## src/rtl/ps2_key_controller.sv

```systemverilog
// PS/2 keyboard receiver with arrow/WASD-style key decoding and a cursor
// position tracker. Frames are received on falling PS2Clock edges, decoded
// into held-key flags (Up/Down/Left/Right), and the cursor moves by STEP on
// each Tick, saturating at 0 and X_MAX/Y_MAX.
// Optional feature: define PS2_TIMEOUT_EN to abort frames that stall for
// TIMEOUT_CYCLES system clocks; otherwise the receiver waits indefinitely.
module ps2_key_controller #(
    parameter int unsigned TIMEOUT_CYCLES = 5000,
    parameter int unsigned STEP           = 1,
    parameter int unsigned X_MAX          = 639,
    parameter int unsigned Y_MAX          = 479
) (
    input  logic       Clock,
    input  logic       Reset,
    input  logic       PS2Clock,
    input  logic       PS2Data,
    input  logic       Tick,
    output logic       Up,
    output logic       Down,
    output logic       Left,
    output logic       Right,
    output logic [7:0] ScanCode,
    output logic       CodeValid,
    output logic       FrameError,
    output logic [9:0] PosX,
    output logic [9:0] PosY
);

    localparam logic [1:0] StIdle   = 2'd0;
    localparam logic [1:0] StData   = 2'd1;
    localparam logic [1:0] StParity = 2'd2;
    localparam logic [1:0] StStop   = 2'd3;

    localparam logic [9:0] StepW = 10'(STEP);
    localparam logic [9:0] XMaxW = 10'(X_MAX);
    localparam logic [9:0] YMaxW = 10'(Y_MAX);
    localparam logic [9:0] XInit = 10'(X_MAX / 2);
    localparam logic [9:0] YInit = 10'(Y_MAX / 2);

    // Synchronizers plus one extra stage on the clock for edge detection
    logic ps2c_s1_q, ps2c_s2_q, ps2c_prev_q;
    logic ps2d_s1_q, ps2d_s2_q;
    logic ps2_edge;

    logic [1:0] state_q, state_d;
    logic [2:0] bit_cnt_q, bit_cnt_d;
    logic [7:0] shift_q, shift_d;
    logic       parity_ok_q, parity_ok_d;
    logic       good_byte, bad_frame;

    logic       brk_q, ext_q;
    logic [3:0] keys_q;   // {Right, Left, Down, Up}
    logic [3:0] map_sel;
    logic [7:0] scan_code_q;
    logic       code_valid_q, frame_error_q;
    logic [9:0] posx_q, posy_q;
    logic [9:0] x_dec, x_inc, y_dec, y_inc;

    // Two-flop synchronizers; idle PS/2 lines are high, so reset to 1
    always_ff @(posedge Clock) begin
        if (Reset) begin
            ps2c_s1_q   <= 1'b1;
            ps2c_s2_q   <= 1'b1;
            ps2c_prev_q <= 1'b1;
            ps2d_s1_q   <= 1'b1;
            ps2d_s2_q   <= 1'b1;
        end else begin
            ps2c_s1_q   <= PS2Clock;
            ps2c_s2_q   <= ps2c_s1_q;
            ps2c_prev_q <= ps2c_s2_q;
            ps2d_s1_q   <= PS2Data;
            ps2d_s2_q   <= ps2d_s1_q;
        end
    end

    assign ps2_edge = ps2c_prev_q & ~ps2c_s2_q;

`ifdef PS2_TIMEOUT_EN
    localparam int unsigned ToW = $clog2(TIMEOUT_CYCLES + 1);
    localparam logic [ToW-1:0] ToLast = ToW'(TIMEOUT_CYCLES - 1);

    logic [ToW-1:0] to_cnt_q;
    logic           timeout_hit;

    // The TIMEOUT_CYCLES-th consecutive edge-free cycle of a frame aborts it
    assign timeout_hit = (state_q != StIdle) && !ps2_edge && (to_cnt_q == ToLast);

    // Stall counter: cleared on each PS/2 edge, in IDLE, and on abort
    always_ff @(posedge Clock) begin
        if (Reset || ps2_edge || state_q == StIdle || timeout_hit) begin
            to_cnt_q <= '0;
        end else begin
            to_cnt_q <= to_cnt_q + 1'b1;
        end
    end
`else
    localparam int unsigned unused_timeout = TIMEOUT_CYCLES;
    logic timeout_hit;
    assign timeout_hit = 1'b0;
`endif

    // Frame FSM next state; advances only on PS/2 falling edges
    always_comb begin
        state_d     = state_q;
        bit_cnt_d   = bit_cnt_q;
        shift_d     = shift_q;
        parity_ok_d = parity_ok_q;
        good_byte   = 1'b0;
        bad_frame   = 1'b0;
        if (ps2_edge) begin
            case (state_q)
                StIdle: begin
                    if (!ps2d_s2_q) begin
                        state_d   = StData;
                        bit_cnt_d = 3'd0;
                    end
                end
                StData: begin
                    shift_d   = {ps2d_s2_q, shift_q[7:1]};
                    bit_cnt_d = bit_cnt_q + 3'd1;
                    if (bit_cnt_q == 3'd7) state_d = StParity;
                end
                StParity: begin
                    // Odd parity: total ones over data + parity must be odd
                    parity_ok_d = ^{shift_q, ps2d_s2_q};
                    state_d     = StStop;
                end
                default: begin
                    if (ps2d_s2_q && parity_ok_q) good_byte = 1'b1;
                    else                          bad_frame = 1'b1;
                    state_d = StIdle;
                end
            endcase
        end else if (timeout_hit) begin
            state_d   = StIdle;
            bad_frame = 1'b1;
        end
    end

    // Frame FSM state registers
    always_ff @(posedge Clock) begin
        if (Reset) begin
            state_q     <= StIdle;
            bit_cnt_q   <= 3'd0;
            shift_q     <= 8'h00;
            parity_ok_q <= 1'b0;
        end else begin
            state_q     <= state_d;
            bit_cnt_q   <= bit_cnt_d;
            shift_q     <= shift_d;
            parity_ok_q <= parity_ok_d;
        end
    end

    // Key map lookup for the completed byte under the current extended prefix
    always_comb begin
        map_sel = 4'b0000;
        if (ext_q) begin
            case (shift_q)
                8'h75:   map_sel = 4'b0001;
                8'h72:   map_sel = 4'b0010;
                8'h6B:   map_sel = 4'b0100;
                8'h74:   map_sel = 4'b1000;
                default: map_sel = 4'b0000;
            endcase
        end else begin
            case (shift_q)
                8'h1D:   map_sel = 4'b0001;
                8'h1B:   map_sel = 4'b0010;
                8'h1C:   map_sel = 4'b0100;
                8'h23:   map_sel = 4'b1000;
                default: map_sel = 4'b0000;
            endcase
        end
    end

    // Byte decoder: output pulses, prefix tracking and held-key flags
    always_ff @(posedge Clock) begin
        if (Reset) begin
            code_valid_q  <= 1'b0;
            frame_error_q <= 1'b0;
            scan_code_q   <= 8'h00;
            brk_q         <= 1'b0;
            ext_q         <= 1'b0;
            keys_q        <= 4'b0000;
        end else begin
            code_valid_q  <= good_byte;
            frame_error_q <= bad_frame;
            if (good_byte) begin
                scan_code_q <= shift_q;
                if (shift_q == 8'hF0) begin
                    brk_q <= 1'b1;
                end else if (shift_q == 8'hE0) begin
                    ext_q <= 1'b1;
                end else begin
                    keys_q <= (keys_q & ~map_sel) | (brk_q ? 4'b0000 : map_sel);
                    brk_q  <= 1'b0;
                    ext_q  <= 1'b0;
                end
            end else if (bad_frame) begin
                brk_q <= 1'b0;
                ext_q <= 1'b0;
            end
        end
    end

    assign x_dec = (posx_q < StepW) ? 10'd0 : posx_q - StepW;
    assign x_inc = (posx_q > XMaxW - StepW) ? XMaxW : posx_q + StepW;
    assign y_dec = (posy_q < StepW) ? 10'd0 : posy_q - StepW;
    assign y_inc = (posy_q > YMaxW - StepW) ? YMaxW : posy_q + StepW;

    // Cursor movement on Tick, using key flags as they were before this edge
    always_ff @(posedge Clock) begin
        if (Reset) begin
            posx_q <= XInit;
            posy_q <= YInit;
        end else if (Tick) begin
            if (keys_q[0] ^ keys_q[1]) posy_q <= keys_q[0] ? y_dec : y_inc;
            if (keys_q[2] ^ keys_q[3]) posx_q <= keys_q[2] ? x_dec : x_inc;
        end
    end

    assign Up         = keys_q[0];
    assign Down       = keys_q[1];
    assign Left       = keys_q[2];
    assign Right      = keys_q[3];
    assign ScanCode   = scan_code_q;
    assign CodeValid  = code_valid_q;
    assign FrameError = frame_error_q;
    assign PosX       = posx_q;
    assign PosY       = posy_q;

endmodule
```

## config.mk

```make
export PLATFORM = asap7
export DESIGN_NAME = ps2_key_controller
export DESIGN_NICKNAME = d
export VERILOG_FILES = /design/src/rtl/ps2_key_controller.sv
export SDC_FILE = /design/constraint.sdc
export NUM_CORES = 1
export LEC_CHECK = 0
export ABC_AREA = 0
export BUFFER_PORTS_ARGS = -buffer_cell BUFx2_ASAP7_75t_R
export CAP_MARGIN = 15
export CORE_ASPECT_RATIO = 1.2
export CORE_MARGIN = 1
export CORE_UTILIZATION = 45
export CORNER = TC
export CTS_CLUSTER_SIZE = 40
export DETAILED_ROUTE_END_ITERATION = 8
export GPL_TIMING_DRIVEN = 0
export HOLD_SLACK_MARGIN = 2.0
export MAX_ROUTING_LAYER = M5
export PLACE_DENSITY = 0.67
export SETUP_SLACK_MARGIN = 15.0
export SYNTH_ARGS = -nofsm -noshare
export SYNTH_HDL_FRONTEND = slang
export SYNTH_SLANG_ARGS = --single-unit
```

## constraint.sdc

```tcl
# times in ps, capacitances in fF
create_clock -name Clock -period 260 [get_ports Clock]
set_input_delay 13 -clock Clock [delete_from_list [all_inputs] [get_ports Clock]]
set_output_delay 13 -clock Clock [all_outputs]
set_load 2 [all_outputs]
```

# Word-level counts from Yosys, hierarchy flattened
# Cells that the tools add are included.
[totals]
reg_bits = 55
inputBits = 5
[classes]
n_addsub = 5
order_cmp = 4
n_eq_ne = 17
n_mux = 29
bitwise = 9
n_reduce_logical = 15
[op_table]
columns = ["operator", "count"]
rows = [
  ["$mux W10", 6],
  ["$eq A8 B7 Y1 const B", 4],
  ["$pmux W4 S4", 2],
  ["$eq A8 B5 Y1 const B", 3],
  ["$add A10 B1 Y10 const B", 2],
  ["$lt A10 B1 Y1 const B", 2],
  ["$sub A10 B1 Y10 const B", 2],
  ["$eq A8 B8 Y1 const B", 2],
  ["$mux W1", 13],
  ["$reduce_and A2 Y1", 6],
  ["$gt A10 B10 Y1 const B", 1],
  ["$gt A10 B9 Y1 const B", 1],
  ["$reduce_and A3 Y1", 3],
  ["$reduce_xor A9 Y1", 1],
  ["$eq A8 B6 Y1 const B", 1],
  ["$mux W4", 2],
  ["$mux W2", 3],
  ["$ne A2 B2 Y1 const B", 3],
  ["$pmux W2 S3", 1],
  ["$pmux W3 S2", 1],
  ["$and A4 B4 Y4", 1],
  ["$not A4 Y4", 1],
  ["$or A4 B4 Y4", 1],
  ["$reduce_bool A2 Y1", 2],
  ["other kinds (12)", 15],
]

# Logic depth before layout (Yosys ltp)
# Gate-level depths: netlist of the first run.
[depth]
word_depth = 6
mapped_depth = 7
depth_no_buf = 5

# Worst setup path after synthesis of the first run
# OpenSTA, ideal clock, no wires.
[synth_path]
kind = "register to register"
start = "reg posy_q[3] (netlist: PosY[3])"
end = "reg posy_q[8] (netlist: PosY[8])"
setup_time_ps = 20.2
t_arrival_ps = 264.8
required_ps = 239.8
setup_slack_ps = -25.0
stages_incl_launch_ff = 7
n_path_buf = 1
period_less_slack_ps = 285.0
cell_sequence = "DFFHQNx1 -> OR5x1 -> OA211x2 -> BUFx6f -> OA211x2 -> OAI21x1 -> AND3x2"
[synth_via]
elab_chain_len = 3
[synth_rtl]
columns = ["element", "line", "text"]
rows = [
  ["from (decl)", "56", "logic [9:0] posx_q, posy_q;"],
  ["from (signal assigned)", "216", "posy_q <= YInit;"],
  ["from (signal assigned)", "218", "if (keys_q[0] ^ keys_q[1]) posy_q <= keys_q[0] ? y_dec : y_inc;"],
  ["$add A10 B1 Y10 (tied with other cells)", "210", "assign y_inc = (posy_q > YMaxW - StepW) ? YMaxW : posy_q + StepW;"],
  ["$mux W10, on equally long branches", "210, 209", ""],
  ["$mux W10 *", "218", ""],
]
# Every way passes the cells marked *; elsewhere a longest branch is shown, timed or not.
# A chain may end at the register's enable or synchronous reset.

# Final worst setup path of the first run
[layout_path]
start = "reg posx_q[3] (netlist: PosX[3])"
end = "reg posx_q[7] (netlist: PosX[7])"
[layout_via]
elab_chain_len = 3
[layout_rtl]
columns = ["element", "line", "text"]
rows = [
  ["from (decl)", "56", ""],
  ["from (signal assigned)", "215", "posx_q <= XInit;"],
  ["from (signal assigned)", "219", "if (keys_q[2] ^ keys_q[3]) posx_q <= keys_q[2] ? x_dec : x_inc;"],
  ["$add A10 B1 Y10 (tied with other cells)", "208", "assign x_inc = (posx_q > XMaxW - StepW) ? XMaxW : posx_q + StepW;"],
  ["$mux W10, on equally long branches", "208, 207", ""],
  ["$mux W10 *", "219", ""],
]
# Marked as above.

==> results of run 1 <==
## cell usage in the layout, fill, tap and decap left out, drive strengths merged
cell type and n:
AND2 8, AND3 17, AND4 6, AND5 3, AO21 37, AO22 2, AO221 6, AO31 1
AO32 2, AOI21 13, AOI211 4, AOI221 2, BUF 135, DFFHQN 55, INV 57, NAND2 33
NOR2 7, NOR3 2, OA21 12, OA211 29, OA33 3, OAI21 10, OR2 3, OR3 25
OR4 16, OR5 7, XNOR2 20, XOR2 2
## flip-flops by register name, indices dropped and copies added (netlist names), 2 cells and up
name / flops
state_q: 2
shift_q: 8
ScanCode: 8
keys_q: 4
PosX: 10
bit_cnt_q: 3
PosY: 10
## logic make-up after synthesis
group | Yosys count
XOR/XNOR | 22
flip-flops | 55
AND/OR/NAND/NOR | 127
buffers and inverters | 87
AO/OA/AOI/OAI | 121
## worst max path at each step
| stage | start | endpoint | slack (ps) | depth (start not counted) |
|---|---|---|---|---|
| CTS | PosY[0] | PosY[8] | -13 | 7 |
| global route | PosY[3] | PosY[8] | -21 | 6 |
| finish | PosX[3] | PosX[7] | -13 | 6 |
| floorplan | PosY[3] | PosY[8] | -25 | 6 |
| global placement | PosY[3] | PosY[8] | -36 | 6 |
| detailed placement | PosY[3] | PosY[8] | -37 | 6 |
## routing by layer
metal / vias to the layer above / routed length [um] / global-route usage (%)
M1: 1657 / - / -
M2: 2257 / 406 / 17.45
M3: 187 / 592 / 18.49
M4: 42 / 70 / 1.725
M5: 0 / 33 / 2.145
M6: 0 / 0 / -
M7: - / 0 / -
## metrics by stage
stage | util [%] | worst slack [ps] | instance area [sq um] | cells | setup TNS [ps]
6_report | 58.59 | -13.10 | 63.86 | 601 | -72.23
4_1_cts | 56.21 | -13.07 | 61.27 | 583 | -53.93
3_5_place_dp | 50.94 | -37.02 | 55.52 | 534 | -204.4
2_1_floorplan | - | -24.66 | 50.30 | 412 | -47.96
5_1_grt | 58.59 | -20.70 | 63.86 | 601 | -163.6
3_3_place_gp | 50.94 | -35.83 | 55.52 | 534 | -195.6
## power by group
group / switching (mW) / leakage [nW] / total [mW] / internal [mW]
Combinational: 0.00918 / 62.5 / 0.0157 / 0.00643
Clock: 0.0852 / 1.47 / 0.162 / 0.0766
Sequential: 0.000891 / 12.2 / 0.250 / 0.249
## what timing repair did
item / in CTS / in global routing
setup endpoints to repair: 30 / 42
resized for setup: 25 / 23
cloned: 1 / 1
pin swaps: 28 / 35
hold buffers: 6 / 1
setup buffers: 34 / 19
endpoints found under the hold margin: 5 / 1
## cell type report
cell class              instances  area [sq um]  area share (%)
clock inverters                 2        0.1458          0.2283
inverters                      55         2.552           3.995
plain buffers                  32         3.135           4.909
repair buffers                 97         8.427           13.20
multi-input cells             270         30.09           47.12
well taps                      84         2.449           3.836
clock buffers                   6        0.9477           1.484
flip-flops and latches         55         16.11           25.23
## worst max-delay path, cell delays in order (launching register included)
cell	delay (ps)
DFFHQNx1	58
BUFx6f	23
OR5x1	61
OR3x1	40
XNOR2x1	22
AO221x1	30
OA211x2	35
==> impl_metrics.toml, run 1 <==
[run_status]
outcome = "finished with violations"
violations = "negative setup slack"

[global_route]
grt_usage_pct = 10.77
first_global_vias = 3701
grt_pass1_wl_um = 1723
grt_max_degree = 18
grt_overflow = 0

[clocking]
cts.sinks = 55
cts_made_buffers = 5
clkLatencyLatePin_ps = 61
h-tree-depth = 2
cts_tree = "done"
cts-root-buf = "BUFx4"
clk_path_buf_depth = 2
clk_pin_slew_ps = 32

[yosys]
yosys.area_share.simple_pct = 23.68
seq_area_frac_synth_pct = 31.92
avgSynthCellArea_sq_um = 0.1219
synth_top_area_share_pct = 31.92
ys_ff_latch = 55
synth_nets = 417
ys_top_cells_by_count = "55 x DFFHQNx1, 55 x INVx1, 37 x AO21x1"
synth_area_sq_um = 50.24
synth_top_area_cell = "DFFHQNx1"
synthArstFlopShare_pct = 0
synth_cells = 412
synthAdderAreaFrac_pct = 0
synth_ff_type = "DFFHQNx1"
yosys_warnings = 1
ys_types = 32
synth_compound_area_share_pct = 27.22
synth_comb_area_leader = "compound AO/OA/AOI/OAI gates"
synth.area.top_cells = "DFFHQNx1 32%, OA211x2 6.7%, AO21x1 6.4%, NAND2x1 5.7%, XNOR2x2 5.7%"
yosys.area_share.xor_xnor_pct = 7.081

[floorplan]
dieHeight_um = 13.57
ios = 39
rows = 42
die_area_sq_um = 158.1
dieWidth_um = 11.65
coreArea_sq_um = 109.0
start_util_pct = 46.09

[final_layout]
area_growth_pct = 27.10
finalNetCount = 521
drive_above_1_share_pct = 45.65
diodes = 0
fillers = 587

[routing]
route.vias.total = 4143
wirelength_um = 1103
drc = 0
drt-initial-drc-count = 75
antenna_left = 0
dr.pass1.iters = 4
vias_per_cell = 6.894
wl_per_cell_um = 1.835

[timing]
hold_ws_ps = 3.841
skew_ps = 5.571
final-max-slew-violation-count = 0
finalCritPeriodShare_pct = 105.0
hold_viol = 0
tightest_slew_ps = 76.32
period_needed_ps = 273.1
fmax_mhz = 3662
setup_violations = 12
layout_setup_ws_ps = -13.10
rsz0062_at_grt = "true"
max_slew_margin_pct = 76.15

[hold_path]
whs_endpoint = "PosY[4]"
min-delay-start = "Tick"
hold_class = "input pin to register"
hold_depth = 4

[pwr]
p_per_area_mw_per_mm2 = 6690
irDropWorstVdd_mv = 3.071
leakage_nw = 76.14
power.total_mw = 0.4272

[worst_setup_path]
crit_fanout = 5
worstPathArrival_ps = 330
start_kind = "register"
worst_ep_required_time_ps = 317
r2r-end = "PosX[7]"
critPathCaptureType = "register"
path_class = "register to register"
reg2reg_depth = 6
rrSetupSlack_ps = -13
worstReg2RegStart = "PosX[3]"

[placed_design]
gp_congestion = 0.5876
io_buffers = 38
hpwlAfterDp_um = 734.1

[run]
drv_cap = 0
(Power assumes the default switching activity.)
==> run 2: changes to the inputs <==
==> constraint.sdc (replaced) <==
# times in ps, capacitances in fF
create_clock -name Clock -period 250 [get_ports Clock]
set_input_delay 12.5 -clock Clock [delete_from_list [all_inputs] [get_ports Clock]]
set_output_delay 12.5 -clock Clock [all_outputs]
set_load 2 [all_outputs]
==> impl_metrics.toml, run 2 (synthesis results as in run 1) <==
[clocking]
cts-root-buf = "BUFx4"
clk_pin_slew_ps = 30
cts.sinks = 55
cts_tree = "done"
h-tree-depth = 2
cts_made_buffers = 5
clkLatencyLatePin_ps = 60
clk_path_buf_depth = 2

[timing]
rsz0062_at_grt = "true"
setup_violations = 18
skew_ps = 4.659
tightest_slew_ps = 76.18
max_slew_margin_pct = 76.19
fmax_mhz = 3625
layout_setup_ws_ps = -25.87
final-max-slew-violation-count = 0
finalCritPeriodShare_pct = 110.3
period_needed_ps = 275.9
hold_viol = 0

[floorplan]
die_area_sq_um = 158.1
start_util_pct = 46.09
dieHeight_um = 13.57
coreArea_sq_um = 109.0
ios = 39
rows = 42
dieWidth_um = 11.65

[final_layout]
drive_above_1_share_pct = 45.12
layout_common_cells = "61 x BUFx2, 49 x DFFHQNx1, 47 x INVx1"
diodes = 0
finalNetCount = 518
area_growth_pct = 25.45
final_common_cell = "BUFx2"
final_area_sq_um = 63.03
fillers = 623
final_cell_count_no_fill = 596

[routing]
wl_m3_um = 579
drc = 0
route.vias.total = 4094
antenna_left = 0
wl_m2_um = 390
vias_per_cell = 6.869
drt-initial-drc-count = 84
wl_per_cell_um = 1.780
dr.pass1.iters = 4
wirelength_um = 1061
top_layer = "M5"
wl_m4_um = 68

[global_route]
grt_usage_pct = 10.65
grt_max_degree = 16
grt_overflow = 0
grt_pass1_wl_um = 1699
first_global_vias = 3756

[worst_setup_path]
worst_ep_required_time_ps = 298
worstPathArrival_ps = 324
path_class = "register to register"
start_kind = "register"
crit_fanout = 5
reg2reg_depth = 6
rrSetupSlack_ps = -26
critPathCaptureType = "register"
r2r-end = "PosY[8]"
worstReg2RegStart = "PosY[3]"

[pwr]
irDropWorstVdd_mv = 3.413
p_per_area_mw_per_mm2 = 6883
leakage_nw = 74.93

[placed_design]
gp_congestion = 0.5886
io_buffers = 38
dp_cells = 534
place_area_sq_um = 55.71
pre_cts_ws_ps = -48.35
hpwlAfterDp_um = 728.6

[hold_path]
min-delay-start = "PS2Data"
hold_class = "input pin to register"
hold_depth = 4
whs_endpoint = "ps2d_s1_q"

[run_status]
outcome = "finished with violations"
violations = "negative setup slack"

[run]
drv_cap = 0
==> run 2: cell types whose count changed in the layout (fill, tap and decap cells not counted), moves of 2 or more <==
cell    delta
BUFx2      -2
AND3x4     -2
INVx3      -5
INVx2      +4
==> run 2: metal layers <==
metal  track usage [%]  vias up
M7                   -        -
M3               18.62      229
M5               1.721        0
M1                   -     1649
M6                   -        0
M2               17.29     2180
M4               1.598       36
==> run 2: timing repair <==
action / CTS / global route
pin swaps: 22 / 27
gates resized for setup: 31 / 11
hold buffers: 6 / 0
hold endpoints to repair: 4 / 0
setup buffers: 34 / 17
setup endpoints to repair: 39 / 42
==> run 2: worst max path at each step <==
stage	from	endpoint	slack [ps]
after floorplan	PosY[3]	PosY[8]	-35
after global placement	PosY[3]	PosY[8]	-48
after detailed placement	PosY[3]	PosY[8]	-48
after CTS	PosY[0]	PosY[8]	-27
after global routing	PosY[3]	PosY[8]	-30
final	PosY[3]	PosY[8]	-26
==> run 2: area by class of cell <==
type,instances,area [sq um],area share (%)
multi-input cells,270,29.74,47.19
flip-flops and latches,55,16.13,25.58
repair buffers,94,7.990,12.68
plain buffers,32,3.251,5.158
inverters,55,2.522,4.002
well taps,84,2.449,3.886
clock buffers,6,0.9477,1.504
==> run 2: power by group <==
part	total (mW)	internal, mW	switching (mW)
Combinational	0.0158	0.00664	0.00912
Clock	0.158	0.0765	0.0817
Sequential	0.260	0.259	0.000840
Total	0.434	0.342	0.0916
==> run 2: metrics by stage <==
stage          utilization (%)  hold WS, ps  power (mW)  setup TNS [ps]
2_1_floorplan                -        22.62      0.2810          -152.3
3_3_place_gp             51.11        38.99      0.2847          -364.3
3_5_place_dp             51.11        39.01      0.2847          -386.3
4_1_cts                  56.17        4.146      0.4354          -253.5
5_1_grt                  57.83        2.532      0.4426          -370.0
6_report                 57.83        5.731      0.4338          -272.2
==> run 2: worst max-delay path, stage by stage (launching register included) <==
cell and delay (ps):
DFFHQNx2 70, OR5x1 59, OA211x2 37, BUFx6f 20
OA211x2 36, OAI21x1 12, AND3x2 30
==> run 3: changes to the inputs <==
--- a/config.mk
+++ b/config.mk
@@ -12,12 +12,13 @@
 export CORE_MARGIN = 1
 export CORE_UTILIZATION = 45
 export CORNER = TC
+export CTS_CLUSTER_DIAMETER = 40
 export CTS_CLUSTER_SIZE = 40
 export DETAILED_ROUTE_END_ITERATION = 8
 export GPL_TIMING_DRIVEN = 0
 export HOLD_SLACK_MARGIN = 2.0
 export MAX_ROUTING_LAYER = M5
-export PLACE_DENSITY = 0.67
+export PLACE_DENSITY = 0.64
 export SETUP_SLACK_MARGIN = 15.0
 export SYNTH_ARGS = -nofsm -noshare
 export SYNTH_HDL_FRONTEND = slang
==> constraint.sdc (replaced) <==
# times in ps, capacitances in fF
create_clock -name Clock -period 325 [get_ports Clock]
set_input_delay 16.25 -clock Clock [delete_from_list [all_inputs] [get_ports Clock]]
set_output_delay 16.25 -clock Clock [all_outputs]
set_load 2 [all_outputs]
==> impl_metrics.toml, run 3 (synthesis results as in run 1) <==
[run_status]
outcome = "complete, no violations"

[timing]
tightest_slew_ps = 73.69
setup_tns_ps = 0
final-max-slew-violation-count = 0
skew_ps = 4.319
setup_violations = 0
finalCritPeriodShare_pct = 93.12
hold_viol = 0
rsz0062_at_grt = "false"
fmax_mhz = 3304
period_needed_ps = 302.6
max_slew_margin_pct = 76.97
layout_setup_ws_ps = 22.38

[clocking]
clk_path_buf_depth = 2
cts_hold_buf = 6
clkLatencyLatePin_ps = 61
h-tree-depth = 2
cts_made_buffers = 5
cts-resized-gates = 0
cts-root-buf = "BUFx4"
cts_tree = "done"
cts.sinks = 55
clk_pin_slew_ps = 32
cts_setup_buffers = 0

[floorplan]
coreArea_sq_um = 109.0
dieWidth_um = 11.65
dieHeight_um = 13.57
start_util_pct = 46.09
rows = 42
ios = 39
die_area_sq_um = 158.1

[placed_design]
gp_congestion = 0.5901
io_buffers = 38
dp_cells = 534
hpwlAfterDp_um = 733.7
pre_cts_ws_ps = 26.31

[pwr]
power.total_mw = 0.3373
leakage_nw = 59.89
p_sw_mw = 0.07352
p_comb_share_pct = 3.4
irDropWorstVdd_mv = 2.250
swShare_pct = 21.80
p_per_area_mw_per_mm2 = 5926
seqPwrFrac_pct = 59.3
clkPwrFrac_pct = 37.3
internal_power_mw = 0.2637

[worst_setup_path]
start_kind = "register"
worst_ep_required_time_ps = 373
crit_top_cell = "OA211x2"
crit_fanout = 9
worstPathArrival_ps = 351
critPathCaptureType = "register"
path_cells = "OR5x1 -> OA211x2 -> BUFx6f -> OA211x2 -> OAI21x1 -> AND3x2"
cpPeakStageDelay_ps = 78
cp.buffers_inverters = 1
path_class = "register to register"
critPathSlowestCell = "DFFHQNx1"
cp_top_family = "simple AND/OR/NAND/NOR gates"

[global_route]
grt_overflow = 0
grt_pass1_wl_um = 1637
grt_usage_pct = 10.23
grt_max_degree = 17
first_global_vias = 3583

[routing]
dr.pass1.iters = 4
antenna_left = 0
wirelength_um = 992
drt-initial-drc-count = 84
wl_per_cell_um = 1.814
vias_per_cell = 6.887
drc = 0
route.vias.total = 3767

[final_layout]
fin_util_pct = 52.22
layout_common_cells = "69 x BUFx2, 55 x DFFHQNx1, 55 x INVx1"
final_cell_count_no_fill = 547
area_growth_pct = 13.29
drive_above_1_share_pct = 34.77
diodes = 0
finalNetCount = 468
final_common_cell = "BUFx2"

[run]
drv_cap = 0

[hold_path]
hold_class = "input pin to register"
-- run 3: layer usage --
metal  global-route usage [%]  vias to the layer above  wire, um
M4                      1.446                       32        52
M2                      16.92                     2025       388
M5                      1.880                        0        26
M1                          -                     1550         -
M6                          -                        0         0
M7                          -                        -         0
M3                      17.54                      160       525
-- run 3: power groups by stage --
stage          Combinational (mW)  Sequential, mW  Clock, mW
2_1_floorplan             0.00738           0.209          0
3_3_place_gp               0.0102           0.209          0
3_5_place_dp               0.0103           0.209          0
4_1_cts                    0.0115           0.200      0.128
5_1_grt                    0.0120           0.200      0.134
6_report                   0.0114           0.200      0.126
-- run 3: area by class of cell --
cell class                      count  area (sq um)
Fill cell                         629         52.08
Inverter                           55         2.406
Clock buffer                        6        0.9477
Timing Repair Buffer               44         3.208
Tap cell                           84         2.449
Buffer                             32         2.668
Multi-Input combinational cell    270         29.13
Clock inverter                      1       0.07290
Sequential cell                    55         16.04
-- run 3: per-stage QoR --
| stage | hold WS, ps | instance area (sq um) |
|---|---|---|
| floorplan | 26.37 | 50.24 |
| global placement | 42.84 | 55.46 |
| detailed placement | 42.76 | 55.46 |
| CTS | 6.713 | 56.92 |
| global route | 4.246 | 56.92 |
| finish | 7.538 | 56.92 |
-- run 3: path summary, 6_finish.rpt --
kind                            cells after the start   endpoint  slack, ps  startpoint
worst max register to register                      6    PosY[8]         22     PosY[3]
worst max-delay path                                6    PosY[8]         22     PosY[3]
worst min register to register                      1  ps2d_s2_q         46   ps2d_s1_q
worst min-delay path                                4  ps2d_s1_q          8     PS2Data
-- run 3: worst register-to-register path: cells and delay by family (launching register included) --
| family | cells | stage delay [ps] |
|---|---|---|
| simple gates | 2 | 99 |
| flops | 1 | 78 |
| buf+inv | 1 | 23 |
| compound gates | 3 | 91 |
